[src/rtl/ppu_pkg.sv]
// Shared types, constants and helpers for the ppu fetch/decode front end.
package ppu_pkg;

  // Decoded instruction class, derived from bits [27:25]
  typedef enum logic [1:0] {
    IC_UNDEF = 2'b00,
    IC_DP    = 2'b01,
    IC_LS    = 2'b10,
    IC_BR    = 2'b11
  } instr_class_e;

  localparam logic [2:0] CLS_DP_REG = 3'b000;
  localparam logic [2:0] CLS_DP_IMM = 3'b001;
  localparam logic [2:0] CLS_LS_IMM = 3'b010;
  localparam logic [2:0] CLS_LS_REG = 3'b011;
  localparam logic [2:0] CLS_BRANCH = 3'b101;

  localparam logic [3:0] ALU_ADD = 4'b0100;
  localparam logic [3:0] ALU_SUB = 4'b0010;
  localparam logic [3:0] ALU_MOV = 4'b1101;
  localparam logic [3:0] ALU_MVN = 4'b1111;

  typedef enum logic [1:0] {
    FWD_RF  = 2'b00,
    FWD_EX  = 2'b01,
    FWD_MEM = 2'b10,
    FWD_WB  = 2'b11
  } fwd_sel_e;

  typedef enum logic [1:0] {
    AM_OFFSET = 2'b00,
    AM_PRE    = 2'b01,
    AM_POST   = 2'b10
  } addr_mode_e;

  localparam logic [3:0] COND_EQ = 4'h0;
  localparam logic [3:0] COND_NE = 4'h1;
  localparam logic [3:0] COND_CS = 4'h2;
  localparam logic [3:0] COND_CC = 4'h3;
  localparam logic [3:0] COND_MI = 4'h4;
  localparam logic [3:0] COND_PL = 4'h5;
  localparam logic [3:0] COND_VS = 4'h6;
  localparam logic [3:0] COND_VC = 4'h7;
  localparam logic [3:0] COND_HI = 4'h8;
  localparam logic [3:0] COND_LS = 4'h9;
  localparam logic [3:0] COND_GE = 4'hA;
  localparam logic [3:0] COND_LT = 4'hB;
  localparam logic [3:0] COND_GT = 4'hC;
  localparam logic [3:0] COND_LE = 4'hD;
  localparam logic [3:0] COND_AL = 4'hE;
  localparam logic [3:0] COND_NV = 4'hF;

  function automatic instr_class_e classify(input logic [2:0] bits);
    instr_class_e c;
    case (bits)
      CLS_DP_REG, CLS_DP_IMM: c = IC_DP;
      CLS_LS_IMM, CLS_LS_REG: c = IC_LS;
      CLS_BRANCH:             c = IC_BR;
      default:                c = IC_UNDEF;
    endcase
    return c;
  endfunction

  // nzcv = {N, Z, C, V}; NV is treated as never-execute
  function automatic logic cond_pass(input logic [3:0] cond, input logic [3:0] nzcv);
    logic n, z, c, v, r;
    n = nzcv[3];
    z = nzcv[2];
    c = nzcv[1];
    v = nzcv[0];
    case (cond)
      COND_EQ: r = z;
      COND_NE: r = !z;
      COND_CS: r = c;
      COND_CC: r = !c;
      COND_MI: r = n;
      COND_PL: r = !n;
      COND_VS: r = v;
      COND_VC: r = !v;
      COND_HI: r = c && !z;
      COND_LS: r = !c || z;
      COND_GE: r = (n == v);
      COND_LT: r = (n != v);
      COND_GT: r = !z && (n == v);
      COND_LE: r = z || (n != v);
      COND_AL: r = 1'b1;
      default: r = 1'b0;
    endcase
    return r;
  endfunction

  function automatic logic [31:0] ror32(input logic [31:0] v, input logic [4:0] amt);
    logic [63:0] t;
    t = {v, v} >> amt;
    return t[31:0];
  endfunction

  // R15 is never forwarded: its read value is derived from the IF/ID PC
  function automatic fwd_sel_e pick_fwd(
    input logic [3:0] r,
    input logic [3:0] ex_rd,  input logic ex_we,
    input logic [3:0] mem_rd, input logic mem_we,
    input logic [3:0] wb_rd,  input logic wb_we
  );
    fwd_sel_e s;
    if (r == 4'd15)                 s = FWD_RF;
    else if (ex_we && ex_rd == r)   s = FWD_EX;
    else if (mem_we && mem_rd == r) s = FWD_MEM;
    else if (wb_we && wb_rd == r)   s = FWD_WB;
    else                            s = FWD_RF;
    return s;
  endfunction

endpackage

[src/rtl/ppu_reg_file.sv]
// 16x32 register file: two read ports, one write port, write-through bypass.
// R15 is not stored-and-read here; the parent supplies its read value.
module ppu_reg_file (
  input  logic        clk,
  input  logic        reset,
  input  logic [3:0]  raddr_a_i,
  input  logic [3:0]  raddr_b_i,
  input  logic [31:0] r15_i,
  input  logic        we_i,
  input  logic [3:0]  waddr_i,
  input  logic [31:0] wdata_i,
  output logic [31:0] rdata_a_o,
  output logic [31:0] rdata_b_o
);

  logic [31:0] regs_q [16];

  // Register storage: cleared by synchronous reset, single write port
  always_ff @(posedge clk) begin
    if (!reset) begin
      for (int i = 0; i < 16; i++) regs_q[i] <= '0;
    end else if (we_i) begin
      regs_q[waddr_i] <= wdata_i;
    end
  end

  // Read port A: R15 override, then same-cycle write bypass, then storage
  always_comb begin
    rdata_a_o = regs_q[raddr_a_i];
    if (we_i && waddr_i == raddr_a_i) rdata_a_o = wdata_i;
    if (raddr_a_i == 4'd15) rdata_a_o = r15_i;
  end

  // Read port B: same priority as port A
  always_comb begin
    rdata_b_o = regs_q[raddr_b_i];
    if (we_i && waddr_i == raddr_b_i) rdata_b_o = wdata_i;
    if (raddr_b_i == 4'd15) rdata_b_o = r15_i;
  end

endmodule

[src/rtl/ppu_front_end.sv]
// Fetch and decode front end: PC, instruction memory, IF/ID register,
// register file, decoder, operand forwarding, load-use stall, branch resolve.
module ppu_front_end
  import ppu_pkg::*;
#(
  parameter int IMEM_BYTES = 256
) (
  input  logic        clk,
  input  logic        reset,
  input  logic [3:0]  ex_rd,
  input  logic [3:0]  mem_rd,
  input  logic        ex_reg_write,
  input  logic        mem_reg_write,
  input  logic        ex_is_load,
  input  logic [31:0] ex_result,
  input  logic [31:0] mem_result,
  input  logic [31:0] wb_result,
  input  logic [31:0] write_data,
  input  logic [3:0]  write_reg,
  input  logic        write_enable,
  input  logic [3:0]  flags,
  output logic [31:0] current_pc,
  output logic [31:0] instruction,
  output logic [31:0] pc_plus_4,
  output logic [31:0] instruction_id,
  output logic [31:0] operand_a,
  output logic [31:0] operand_b,
  output logic [31:0] imm_out,
  output logic [3:0]  rd_id,
  output logic        reg_write_enable,
  output logic        mem_enable,
  output logic        mem_rw,
  output logic        mem_to_reg_select,
  output logic        alu_source_select,
  output logic        status_bit,
  output logic        mem_size,
  output logic [3:0]  alu_operation,
  output logic [1:0]  addressing_mode,
  output logic [1:0]  forward_sel_a,
  output logic [1:0]  forward_sel_b,
  output logic        stall_pipeline,
  output logic        flush_pipeline,
  output logic [31:0] branch_target
);

  localparam int AW = $clog2(IMEM_BYTES);

  // Byte-wide instruction memory, loaded externally
  logic [7:0] memory [IMEM_BYTES];

  logic [31:0] pc_q, pc_d;
  logic [31:0] ifid_instr_q, ifid_instr_d;
  logic [31:0] ifid_pc4_q, ifid_pc4_d;
  logic        ifid_valid_q, ifid_valid_d;

  // ---------------- fetch ----------------
  logic [AW-1:0] fa0, fa1, fa2, fa3;

  assign fa0 = pc_q[AW-1:0];
  assign fa1 = fa0 + AW'(1);
  assign fa2 = fa0 + AW'(2);
  assign fa3 = fa0 + AW'(3);

  assign instruction = {memory[fa0], memory[fa1], memory[fa2], memory[fa3]};
  assign current_pc  = pc_q;
  assign pc_plus_4   = pc_q + 32'd4;

  // ---------------- decode ----------------
  logic [31:0]  ins;
  instr_class_e cls;
  logic         cond_ok;
  logic [31:0]  br_offset;

  assign ins       = ifid_instr_q;
  assign cls       = classify(ins[27:25]);
  assign cond_ok   = cond_pass(ins[31:28], flags);
  assign br_offset = {{6{ins[23]}}, ins[23:0], 2'b00};

  logic [3:0]  rn_addr, rb_addr;
  logic        use_rn, use_rb;
  logic        dec_rw, dec_men, dec_mrw, dec_m2r, dec_asrc, dec_s, dec_msize;
  logic [3:0]  dec_aluop, dec_rd;
  addr_mode_e  dec_am;
  logic [31:0] dec_imm;

  // Raw per-class decode, before bubble gating
  always_comb begin
    rn_addr   = ins[19:16];
    rb_addr   = ins[3:0];
    use_rn    = 1'b0;
    use_rb    = 1'b0;
    dec_rw    = 1'b0;
    dec_men   = 1'b0;
    dec_mrw   = 1'b0;
    dec_m2r   = 1'b0;
    dec_asrc  = 1'b0;
    dec_s     = 1'b0;
    dec_msize = 1'b0;
    dec_aluop = 4'd0;
    dec_am    = AM_OFFSET;
    dec_imm   = 32'd0;
    dec_rd    = 4'd0;
    case (cls)
      IC_DP: begin
        dec_aluop = ins[24:21];
        dec_s     = ins[20];
        dec_asrc  = ins[25];
        // compare/test opcodes 10xx only set flags
        dec_rw    = (ins[24:23] != 2'b10);
        dec_imm   = ror32({24'd0, ins[7:0]}, {ins[11:8], 1'b0});
        dec_rd    = ins[15:12];
        use_rn    = (ins[24:21] != ALU_MOV) && (ins[24:21] != ALU_MVN);
        use_rb    = !ins[25];
      end
      IC_LS: begin
        dec_men   = 1'b1;
        dec_mrw   = !ins[20];
        dec_msize = ins[22];
        dec_m2r   = ins[20];
        dec_rw    = ins[20];
        dec_aluop = ins[23] ? ALU_ADD : ALU_SUB;
        dec_asrc  = !ins[25];
        dec_imm   = {20'd0, ins[11:0]};
        dec_rd    = ins[15:12];
        if (!ins[24])     dec_am = AM_POST;
        else if (ins[21]) dec_am = AM_PRE;
        else              dec_am = AM_OFFSET;
        use_rn    = 1'b1;
        // stores carry Rd on operand B; loads read Rm only for register offsets
        if (!ins[20]) begin
          rb_addr = ins[15:12];
          use_rb  = 1'b1;
        end else begin
          use_rb  = ins[25];
        end
      end
      IC_BR: begin
        dec_imm = br_offset;
      end
      default: begin
      end
    endcase
  end

  // ---------------- register file and forwarding ----------------
  logic [31:0] rf_a, rf_b, r15_val;
  fwd_sel_e    fwd_a, fwd_b;

  assign r15_val = ifid_pc4_q + 32'd4;

  ppu_reg_file u_reg_file (
    .clk       (clk),
    .reset     (reset),
    .raddr_a_i (rn_addr),
    .raddr_b_i (rb_addr),
    .r15_i     (r15_val),
    .we_i      (write_enable),
    .waddr_i   (write_reg),
    .wdata_i   (write_data),
    .rdata_a_o (rf_a),
    .rdata_b_o (rf_b)
  );

  assign fwd_a = pick_fwd(rn_addr, ex_rd, ex_reg_write, mem_rd, mem_reg_write,
                          write_reg, write_enable);
  assign fwd_b = pick_fwd(rb_addr, ex_rd, ex_reg_write, mem_rd, mem_reg_write,
                          write_reg, write_enable);

  assign forward_sel_a = fwd_a;
  assign forward_sel_b = fwd_b;

  // Operand A source mux
  always_comb begin
    case (fwd_a)
      FWD_EX:  operand_a = ex_result;
      FWD_MEM: operand_a = mem_result;
      FWD_WB:  operand_a = wb_result;
      default: operand_a = rf_a;
    endcase
  end

  // Operand B source mux
  always_comb begin
    case (fwd_b)
      FWD_EX:  operand_b = ex_result;
      FWD_MEM: operand_b = mem_result;
      FWD_WB:  operand_b = wb_result;
      default: operand_b = rf_b;
    endcase
  end

  // ---------------- hazards and branch ----------------
  logic src_hit, bubble;

  assign branch_target  = ifid_pc4_q + 32'd4 + br_offset;
  assign flush_pipeline = ifid_valid_q & (cls == IC_BR) & cond_ok;
  assign src_hit        = (use_rn && ex_rd == rn_addr) || (use_rb && ex_rd == rb_addr);
  assign stall_pipeline = ifid_valid_q & ex_is_load & src_hit & ~flush_pipeline;
  assign bubble         = ~ifid_valid_q | ~cond_ok | (cls == IC_UNDEF) | stall_pipeline;

  assign imm_out = dec_imm;
  assign rd_id   = dec_rd;

  // Control outputs, forced to zero for a bubble
  always_comb begin
    reg_write_enable  = 1'b0;
    mem_enable        = 1'b0;
    mem_rw            = 1'b0;
    mem_to_reg_select = 1'b0;
    alu_source_select = 1'b0;
    status_bit        = 1'b0;
    mem_size          = 1'b0;
    alu_operation     = 4'd0;
    addressing_mode   = 2'b00;
    if (!bubble) begin
      reg_write_enable  = dec_rw;
      mem_enable        = dec_men;
      mem_rw            = dec_mrw;
      mem_to_reg_select = dec_m2r;
      alu_source_select = dec_asrc;
      status_bit        = dec_s;
      mem_size          = dec_msize;
      alu_operation     = dec_aluop;
      addressing_mode   = dec_am;
    end
  end

  // ---------------- PC and IF/ID ----------------
  // Next PC and IF/ID contents: flush beats stall beats advance
  always_comb begin
    pc_d         = pc_q + 32'd4;
    ifid_instr_d = instruction;
    ifid_pc4_d   = pc_plus_4;
    ifid_valid_d = 1'b1;
    if (flush_pipeline) begin
      pc_d         = branch_target;
      ifid_instr_d = 32'd0;
      ifid_pc4_d   = 32'd0;
      ifid_valid_d = 1'b0;
    end else if (stall_pipeline) begin
      pc_d         = pc_q;
      ifid_instr_d = ifid_instr_q;
      ifid_pc4_d   = ifid_pc4_q;
      ifid_valid_d = ifid_valid_q;
    end
  end

  // PC and IF/ID registers with synchronous active-low reset
  always_ff @(posedge clk) begin
    if (!reset) begin
      pc_q         <= 32'd0;
      ifid_instr_q <= 32'd0;
      ifid_pc4_q   <= 32'd0;
      ifid_valid_q <= 1'b0;
    end else begin
      pc_q         <= pc_d;
      ifid_instr_q <= ifid_instr_d;
      ifid_pc4_q   <= ifid_pc4_d;
      ifid_valid_q <= ifid_valid_d;
    end
  end

  assign instruction_id = ifid_instr_q;

endmodule

[config.mk]
export PLATFORM = ihp-sg13g2
export DESIGN_NAME = ppu_front_end
export DESIGN_NICKNAME = d
export VERILOG_FILES = /design/src/rtl/ppu_pkg.sv /design/src/rtl/ppu_reg_file.sv /design/src/rtl/ppu_front_end.sv
export SDC_FILE = /design/constraint.sdc
export NUM_CORES = 1
export LEC_CHECK = 0
export BUFFER_PORTS_ARGS = -buffer_cell sg13g2_buf_2
export CAP_MARGIN = 10
export CORE_ASPECT_RATIO = 1.75
export CORE_MARGIN = 20
export CORE_UTILIZATION = 44
export CTS_BUF_LIST = sg13g2_buf_16
export DETAILED_ROUTE_END_ITERATION = 16
export MAX_ROUTING_LAYER = Metal4
export PLACE_DENSITY_LB_ADDON = 0.1
export SLEW_MARGIN = 10
export SYNTH_ARGS = -nofsm -noshare
export SYNTH_HDL_FRONTEND = slang
export SYNTH_SLANG_ARGS = --single-unit
export TNS_END_PERCENT = 50
[constraint.sdc]
create_clock -name clk -period 1.7 [get_ports clk]
set_input_delay 0.17 -clock clk [delete_from_list [all_inputs] [get_ports clk]]
set_output_delay 0.17 -clock clk [all_outputs]
set_load 0.01 [all_outputs]
# Word-level counts from Yosys, hierarchy flattened
# Memories as Yosys holds them, arrays and structs flattened. A register that Yosys moved wholly into a read port is not among the register bits.
# Index checks and enable logic that the tools add are counted.
# word_totals
ff_bits	97
latchBits	0
ram_bits	512
romBits	0
inputBits	150
out_inout_bits	279
elab_cells	145
n_memories	1
# memory_table
memory	depth	width	rd	rd_ports_with_merged_regs	wr	line	rtl
u_reg_file.regs_q	16	32	2	1	16	ppu_reg_file.sv:16	logic [31:0] regs_q [16];
# op_classes
add_sub_neg	3
n_mul	0
div	0
n_lt_le_gt_ge	0
n_eq_ne	41
shift	1
muxes	55
n_bitwise	12
reduce_logical	28
# op_table
op	count
32-bit one-hot mux with 3 select lines	3
32-bit two-way mux	7
32-bit by 3-bit adder with 32-bit output (second input constant)	2
40-bit by 5-bit right shift with 32-bit output	1
4-bit == test (second input constant)	9
32-bit adder	1
32-bit OR reduction	1
4-bit two-way mux	7
4-bit == test	6
2-bit two-way mux	11
1-bit two-way mux	19
4-bit by 3-bit == test with 1-bit output (second input constant)	4
1-bit one-hot mux with 15 select lines	1
2-bit == test (second input constant)	6
1-bit logical AND	11
4-bit by 2-bit == test with 1-bit output (second input constant)	2
4-bit inequality test (second input constant)	2
1-bit one-hot mux with 2 select lines	4
4-bit one-hot mux with 2 select lines	1
2-bit OR reduction	4
2-bit by 1-bit == test with 1-bit output (second input constant)	3
3-bit by 2-bit == test with 1-bit output (second input constant)	2
1-bit zero test	6
2-bit one-hot mux with 3 select lines	1
15 further kinds	26

# Longest topological paths before layout
# Gate-level depths: netlist of run 1.
# depth
word_depth	13
mapped_depth	9
depth_no_buf	5

# Cells and area by module
# Synthesis of run 1 repeated with hierarchy kept, for this count alone.
# unflattened
hier_cells	3656
hier_area_um2	63620.8
# by_module_without_submodules
module	n_inst	cells_per_inst	area_each_um2	seq_area_each_um2
ppu_reg_file	1	3041	56493.2	25082.3
ppu_front_end	1	615	7127.6	1518.7

# Worst setup path before layout of run 1
# Ideal clock, no wire load.
# synth_path
path_type	flip-flop to output port
startpoint	register pc_q[2] (netlist: current_pc[2])
endpoint	output port pc_plus_4[30]
t_arrival_ns	1.262
required_time_ns	1.530
setup_slack_ns	0.268
path_stages_with_launch	10
path_buffers	4
path_cell_list	dfrbpq_1 -> buf_2 -> nand4_1 -> buf_8 -> nor4_2 -> and2_1 -> buf_2 -> nand2_1 -> xnor2_1 -> buf_1
# synth_between
elab_chain_len	1
# synth_rtl
element	line	rtl
start: declaration	ppu_front_end.sv:51	logic [31:0] pc_q, pc_d;
start signal: assignment	ppu_front_end.sv:256	pc_q <= pc_d;
32-bit by 3-bit adder with 32-bit output	ppu_front_end.sv:66	assign pc_plus_4 = pc_q + 32'd4;
end: declaration	ppu_front_end.sv:24	output logic [31:0] pc_plus_4,
# Every way passes these cells.

# Final worst setup path of run 1
# layout_path
startpoint	register pc_q[17] (netlist: current_pc[17])
endpoint	output port pc_plus_4[25]
# The elaborated chain is that of the path after synthesis.

==> impl_results.md, run 1 <==
- Clock root cell: buf_16
- Yosys top cell by area: dfrbpq_1
- Pins over their fanout limit: 1
- Worst min path class: input pin to flip-flop
- DR pass1 iterations: 4
- Dpl cell area: 12000 µm²
- Area of the multi-input gates: 4150 µm²
- CP Data Required Time: 1.53 ns
- H-tree depth: 4
- DR vias: 5004
- Routed len/inst: 25.9 µm
- Core area: 20100 µm²
- Largest family of logic cells by synthesized area: simple AND/OR/NAND/NOR gates
- Critical path class: flip-flop to output port
- Final Max Slew Viols: 0
- Tapcell count: 0
- FF/Latch Area: 3100 µm²
- Iteration-0 DRC Markers: 161
- Most frequent cell after synthesis: buf_1
- I/O pin total: 429
- Post-DP HPWL: 25300 µm
- Period minus WS final: 1.58 ns
- Least-Margin Pin Slew: 0.296 ns
- Vias in the first global route: 5205
- Die height: 231 µm
- Die X: 149 µm
- Setup_tns: 0 ns
- Status: finished with violations
- Die area: 34400 µm²
- Initial antenna violation count: 0
- Synthesized flop and latch total: 63
- Final Cycle Share: 93.2%
- Tot Pwr: 4.40 mW
- Overall Global Routing Usage: 14.4%
- Share of cells above drive strength 1: 31.9%
- Static Leak: 510 nW
- Gpl congestion: 0.837
- XOR/XNOR Fraction of Synth Area: 8.88%
- Vias per inst: 4.57
- CTS tree: done
- Final setup fails: 0
- Drt drc: 0
- Worst Setup End Kind: output port
- P per Cell Area: 342 nW/µm²
- Final nets: 1246
- CTS sink count: 63
- Area grow syn2layout: 40.4%
- Top FF cell, synth: dfrbpq_1
- Initial Utilization: 45.6%
- Clock Latency Late Sink: 0.21 ns
- Final Hold Viols: 0
- Avg Inst Size Synth: 12.4 µm²
- Violated checks: fanout limit
- Reg clk slew, reported paths: 0.02 ns
- Ys Warns: 2
- Mux cell area share after synthesis: 0%
- N_diodes: 0
- Post-synthesis compound-gate area fraction: 10.1%
- Post-synth top area share: 33.7%
- Max-cap viol count: 0
- Synth unique cells: 27
- Rows: 49
- Remaining Overflow, GRT: 0
- Fmax: 0.631 GHz
- Post-route ant nets: 0
- Largest net degree at the start of global routing: 17
- Relative slew slack: 88.2%
- Top cells by area, synth: dfrbpq_1, buf_1, nand2_1, o21ai_1, xor2_1
- Worst EP arrival: 1.41 ns
- FILL cells: 1207
- CP Launch Type: flip-flop
- Design area: 12900 µm²
- Clock skew: 0.00657 ns
- List of most frequent post-synthesis cells: buf_1, nand2_1, o21ai_1
- Port Buffers: 306
- Simple-gate share of the synthesized area: 26.2%
- Post-Synthesis Cells: 739
- Maximum vdd drop: 8.81 mV
- Critical Path Fanout Max: 5
- Max Buffers Root-to-Sink: 2
- Seq/Total Area, Yosys: 33.7%
- CTS Hold Bufs: 0
- Final wirelength: 28300 µm
- Hold_ws: 0.104 ns
- Num CTS Buffers: 17
- First-pass GRT wire length: 39100 µm
- Synth Cell Area: 9160 µm²
## per-layer routing
metal	vias up	wire, µm	global-route usage [%]
Metal1	2798	-	-
Metal2	2149	13100	23.1
Metal3	57	15000	19.0
Metal4	0	282	0
Metal5	-	0	-
## metrics by stage
stage                     util [%]  instances  setup WS, ns
final                         64.0       1095         0.116
after global routing          64.0       1095       -0.0206
after CTS                     63.5       1084      0.000823
after detailed placement      59.6       1065         0.179
after global placement        59.6       1065         0.181
after floorplan                  -        919         0.268
## registers in the layout (all words and copies together), names as in the netlist
name / cells
u_reg_file.regs_q: 32
ifid_valid_q: 1
current_pc: 30
## logic make-up (layout without fill, tap and decap cells)
family | count (synthesis) | after routing
other cells | 2 | 182
flops | 63 | 63
simple gates | 278 | 278
buf+inv | 238 | 414
xor+xnor | 56 | 56
compound gates | 102 | 102
## cells in the final DEF (no fill, tap or decap)
master / instances
nor4_1: 4
xnor2_1: 24
buf_8: 4
buf_2: 316
nor3_1: 1
nand4_1: 15
buf_1: 70
inv_1: 5
dfrbpq_1: 58
xor2_1: 32
nor2_1: 29
nand2b_1: 1
a21o_1: 1
a21oi_1: 35
buf_16: 17
tiehi: 63
and2_1: 10
nor3_2: 2
nand2_1: 154
and2_2: 1
and3_1: 36
tielo: 119
dfrbpq_2: 5
nand3_1: 21
or3_1: 1
o21ai_1: 66
buf_4: 2
nor4_2: 2
nand3b_1: 1
## worst max-delay path, stage by stage, from the launching register on
cell      delay [ns]
dfrbpq_2        0.21
nand4_1         0.10
buf_2           0.11
nor4_2          0.17
buf_2           0.15
buf_1           0.12
nand3_1         0.11
xnor2_1         0.13
buf_2           0.10
## final cells by class
cell class	count	area share [%]
clock buffers	17	6.00
tie cells	182	10.3
inverters	4	0.169
clock inverters	1	0.0423
repair buffers	392	27.2
flip-flops and latches	63	24.1
multi-input cells	436	32.2
## final timing paths
kind,startpoint,slack (ns),cells after the start,end
hold / removal,reset,0.10,1,ifid_valid_q
hold reg to reg,u_reg_file.regs_q[0][2],0.30,2,u_reg_file.regs_q[0][2]
setup / recovery,current_pc[17],0.12,8,pc_plus_4[25]
setup reg to reg,current_pc[13],0.31,9,current_pc[17]
## what timing repair did
action                     4_1_cts  5_1_grt
pin swaps                        2        8
setup buffers                    1       11
resized for setup                1        8
setup endpoints to repair       12       34
cloned                           0        0
## power by group
| group | internal (mW) | switching, mW |
|---|---|---|
| logic | 0.171 | 0.234 |
| registers | 2.03 | 0.00888 |
| clock network | 1.44 | 0.520 |
| total | 3.64 | 0.763 |
(Power assumes the default switching activity.)
==> run 2: changes to the inputs <==
==> constraint.sdc (replaced) <==
create_clock -name clk -period 1.5 [get_ports clk]
set_input_delay 0.15 -clock clk [delete_from_list [all_inputs] [get_ports clk]]
set_output_delay 0.15 -clock clk [all_outputs]
set_load 0.01 [all_outputs]
==> run 2 against run 1 <==
  * The flow finishes with violations (fanout limit, setup timing)
  * Via count up 2.9%
  * Design area up 2.1%
  * First-iteration DRC count down 1.9%
  * Non-clock buffer count up 20
  * Die area unchanged
  * Final cell count up 1.8%
  * Combinational power up 16%
  * Critical path type unchanged
==> impl_results.md, run 2 (synthesis gave the netlist of run 1 again) <==
- Dpl cell area: 12100 µm²
- N_diodes: 0
- Die area: 34400 µm²
- Port Buffers: 306
- Routed len/inst: 25.8 µm
- Max Buffers Root-to-Sink: 2
- CP Launch Type: flip-flop
- CTS sink count: 63
- Drt drc: 0
- Max-cap viol count: 0
- FF/Latch Area: 3090 µm²
- Biggest register: u_reg_file.regs_q
- Commonest non-fill, non-tap cell in the layout: buf_2
- Final Max Slew Viols: 0
- Final Hold Viols: 0
- Tapcell count: 0
- Remaining Overflow, GRT: 0
- Period minus WS final: 1.55 ns
- Die X: 149 µm
- Worst Setup Slack, final: -0.0501 ns
- P per Cell Area: 381 nW/µm²
- Relative slew slack: 89.0%
- Status: finished with violations
- Share of cells above drive strength 1: 33.1%
- First-pass GRT wire length: 39700 µm
- Rows: 49
- CTS Hold Bufs: 0
- Worst Setup End Kind: output port
- Post-DP HPWL: 25400 µm
- Critical path class: flip-flop to output port
- Final wirelength: 28700 µm
- FILL cells: 1147
- Area grow syn2layout: 43.4%
- Global Route Metal3 Usage: 18.9%
- Most frequent cells in the layout: buf_2, nand2_1, tielo
- Iteration-0 DRC Markers: 158
- Vias in the first global route: 5310
- Global-route Metal2 utilization: 23.4%
- Gpl congestion: 0.843
- Violated checks: fanout limit, setup timing
- Critical Path Fanout Max: 6
- Area of the multi-input gates: 4200 µm²
- Static Leak: 501 nW
- Initial antenna violation count: 0
- Vias per inst: 4.62
- Clock Latency Late Sink: 0.21 ns
- DR vias: 5148
- DR pass1 iterations: 4
- Clock skew: 0.00529 ns
- CP Data Required Time: 1.35 ns
- Worst EP arrival: 1.40 ns
- Least-Margin Pin Slew: 0.275 ns
- Largest net degree at the start of global routing: 17
- Final setup fails: 21
- Clock root cell: buf_16
- Fmax: 0.645 GHz
- Pins over their fanout limit: 1
- Routing usage on Metal4: 0%
- Post-route ant nets: 0
- I/O pin total: 429
- Max reg flops: 32
- Unrepaired setup endpoints after global routing: yes
- Final Cycle Share: 103%
- Reg clk slew, reported paths: 0.02 ns
- Num CTS Buffers: 17
- Core area: 20100 µm²
- Worst min path class: input pin to flip-flop
- CTS tree: done
- H-tree depth: 4
- Initial Utilization: 45.6%
- Maximum vdd drop: 5.98 mV
- Hold_ws: 0.0754 ns
- Die height: 231 µm
- GR peak layer: Metal2
- Design area: 13100 µm²
- Final nets: 1266
- Overall Global Routing Usage: 14.5%
[run 2: metal layers]
| layer | routed length (µm) | share of wire [%] |
|---|---|---|
| Metal3 | 14900 | 52 |
| Metal4 | 266 | 0.93 |
| Metal2 | 13500 | 47 |
| Metal5 | 0 | 0 |
[run 2: critical path, cell delays in order (launching register included)]
cell      delay [ns]
dfrbpq_2        0.18
nand4_1         0.18
buf_1           0.13
nor4_2          0.17
buf_4           0.17
nand3_1         0.10
xnor2_1         0.13
buf_2           0.12
[run 2: layout make-up]
class                   count  share of cell area (%)
multi-input cells         436                    32.0
repair buffers            412                    28.3
flip-flops and latches     63                    23.6
tie cells                 182                    10.1
clock buffers              17                    5.87
inverters                   4                   0.166
clock inverters             1                  0.0414
[run 2: final timing paths]
check	from	depth (start not counted)	endpoint	slack, ns
worst max-delay path	current_pc[10]	7	branch_target[29]	-0.05
worst min-delay path	reset	1	ifid_valid_q	0.08
worst max register to register	current_pc[10]	8	current_pc[29]	0.06
worst min register to register	u_reg_file.regs_q[0][21]	2	u_reg_file.regs_q[0][21]	0.30
[run 2: report_power, final]
| group | total [mW] | switching [mW] | internal (mW) |
|---|---|---|---|
| Combinational | 0.467 | 0.270 | 0.197 |
| Sequential | 2.31 | 0.00578 | 2.30 |
| Clock | 2.23 | 0.594 | 1.63 |
| Total | 5.00 | 0.869 | 4.13 |
[run 2: repair_timing]
item                       in CTS  in global routing
gates resized for setup         8                 14
setup buffers                   7                  9
setup endpoints to repair      38                 99
pin swaps                       6                  8
[run 2: stage by stage]
step | power, mW | utilization (%) | setup TNS, ns | setup WS, ns | instances
floorplan | 2.59 | - | 0 | 0.0883 | 919
global placement | 2.76 | 60.3 | 0 | 0.0640 | 1082
detailed placement | 2.76 | 60.3 | 0 | 0.0347 | 1082
CTS | 5.01 | 64.6 | -0.431 | -0.0431 | 1107
global route | 5.14 | 65.4 | -4.78 | -0.191 | 1115
finish | 5.00 | 65.4 | -0.520 | -0.0501 | 1115
==> run 3: changes to the inputs <==
--- a/config.mk
+++ b/config.mk
@@ -12,6 +12,7 @@
 export CORE_UTILIZATION = 44
 export CTS_BUF_LIST = sg13g2_buf_16
 export DETAILED_ROUTE_END_ITERATION = 16
+export HOLD_SLACK_MARGIN = 0.1
 export MAX_ROUTING_LAYER = Metal4
 export PLACE_DENSITY_LB_ADDON = 0.1
 export SLEW_MARGIN = 10
==> run 3 against run 2 <==
  * The run still ends with fanout limit, setup timing unresolved
  * Worst hold slack improved by 0.044 ns
  * Flip-flop and latch count unchanged
  * Critical endpoint unchanged
  * Clock power barely moved
==> impl_results.md, run 3 (synthesis gave the netlist of run 1 again) <==
- Post-DP HPWL: 25400 µm
- Global-route Metal2 utilization: 23.4%
- Num CTS Buffers: 17
- Final wirelength: 28800 µm
- Largest net degree at the start of global routing: 17
- CTS sink count: 63
- Global Route Metal3 Usage: 19.0%
- Post-route ant nets: 0
- Share of cells above drive strength 1: 33.0%
- Reg clk slew, reported paths: 0.02 ns
- Die height: 231 µm
- Vias in the first global route: 5324
- CP startpoint: current_pc[21]
- DR pass1 iterations: 4
- Rows: 49
- I/O pin total: 429
- Clock skew: 0.00531 ns
- Slowest cell on the critical path: nor3_2
- Core area: 20100 µm²
- CP Data Required Time: 1.35 ns
- Clock root cell: buf_16
- Tot Pwr: 5.00 mW
- Routing usage on Metal4: 0%
- Clock Latency Late Sink: 0.21 ns
- CP most frequent cell: nand3_1
- Iteration-0 DRC Markers: 185
- Violated checks: fanout limit, setup timing
- CTS tree: done
- P per Cell Area: 380 nW/µm²
- Final setup fails: 20
- CP Buf/Inv Count: 1
- Pre-CTS setup slack: 0.0347 ns
- Vias per inst: 4.59
- Max Buffers Root-to-Sink: 2
- Unrepaired setup endpoints after global routing: yes
- Hold_sp: write_data[28]
- CP Cell Sequence: nand3_1 > nor3_2 > nand3_1 > xnor2_1 > buf_2
- DR vias: 5131
- Gpl congestion: 0.843
- Die X: 149 µm
- FF-to-FF Start: current_pc[10]
- H-tree depth: 4
- Tapcell count: 0
- Pins over their fanout limit: 1
- CP top delay family: simple AND/OR/NAND/NOR gates
- Relative slew slack: 89.0%
- Most frequent cells in the layout: buf_2, nand2_1, tielo
- Final Hold Viols: 0
- Final Cycle Share: 103%
- Biggest register: u_reg_file.regs_q
- Maximum vdd drop: 5.98 mV
- Worst Setup Slack, final: -0.0470 ns
- Least-Margin Pin Slew: 0.276 ns
- Static Leak: 500 nW
- Status: finished with violations
- Area grow syn2layout: 43.8%
- Worst min path class: input pin to flip-flop
- Port Buffers: 306
- Routed len/inst: 25.8 µm
- Fmax: 0.646 GHz
- Remaining Overflow, GRT: 0
- Initial antenna violation count: 0
- Critical path class: flip-flop to output port
- Overall Global Routing Usage: 14.5%
- Final Max Slew Viols: 0
- Max incr delay on CP: 0.28 ns
- Max-cap viol count: 0
- Max reg flops: 32
- Initial Utilization: 45.6%
- First-pass GRT wire length: 39800 µm
- Critical Path Fanout Max: 8
- CP Launch Type: flip-flop
- Die area: 34400 µm²
- Worst Setup End Kind: output port
- Commonest non-fill, non-tap cell in the layout: buf_2
- N_diodes: 0
- GR peak layer: Metal2
- Final core occ: 65.5%
- Period minus WS final: 1.55 ns
- Final nets: 1268
- Worst EP arrival: 1.40 ns
- Drt drc: 0
-- run 3: cell types whose count changed in the layout (fill, tap and decap cells not counted), sizes merged --
cell,previous run,this run
dlygate4sd3,0,2
-- run 3: report_power, final --
part	internal, mW	switching [mW]	total, mW
registers	2.30	0.00573	2.31
logic	0.200	0.270	0.470
clock network	1.63	0.594	2.23
total	4.13	0.870	5.00
-- run 3: worst paths after layout --
kind,endpoint,slack [ns],cells after the start
max reg2reg,current_pc[29],0.06,8
min,u_reg_file.regs_q[0][28],0.12,3
max,branch_target[29],-0.05,5
min reg2reg,u_reg_file.regs_q[0][21],0.30,2
-- run 3: per-stage QoR --
stage | setup TNS [ns] | cell area [µm²] | hold slack (ns) | instances
2_1_floorplan | 0 | 10500 | 0.233 | 919
3_3_place_gp | 0 | 12100 | 0.286 | 1082
3_5_place_dp | 0 | 12100 | 0.289 | 1082
4_1_cts | -0.431 | 13000 | 0.102 | 1109
5_1_grt | -4.84 | 13200 | 0.106 | 1117
6_report | -0.492 | 13200 | 0.120 | 1117
-- run 3: cell type report --
class                   instances  area, µm²
clock buffers                  17        771
clock inverters                 1       5.44
fillers                      1146       6930
inverters                       4       21.8
multi-input cells             436       4200
flip-flops and latches         63       3090
tie cells                     182       1320
repair buffers                414       3760
-- run 3: metal layers --
layer	vias to the layer above	wire length [µm]
Metal1	2840	-
Metal2	2235	13600
Metal3	56	14900
Metal4	0	211
Metal5	-	0
-- run 3: timing repair --
| item | 4_1_cts | 5_1_grt |
|---|---|---|
| endpoints found under the hold margin | 2 | 0 |
| hold buffers | 2 | 0 |
| setup buffers | 7 | 9 |
| pin swaps | 6 | 8 |
| cloned | 0 | 0 |
| setup endpoints to repair | 38 | 99 |
| resized for setup | 8 | 14 |
-- run 3: tightest hold or removal path, stage by stage --
cell,delay [ns]
buf_2,0.06
nand2_1,0.03
a21oi_1,0.05
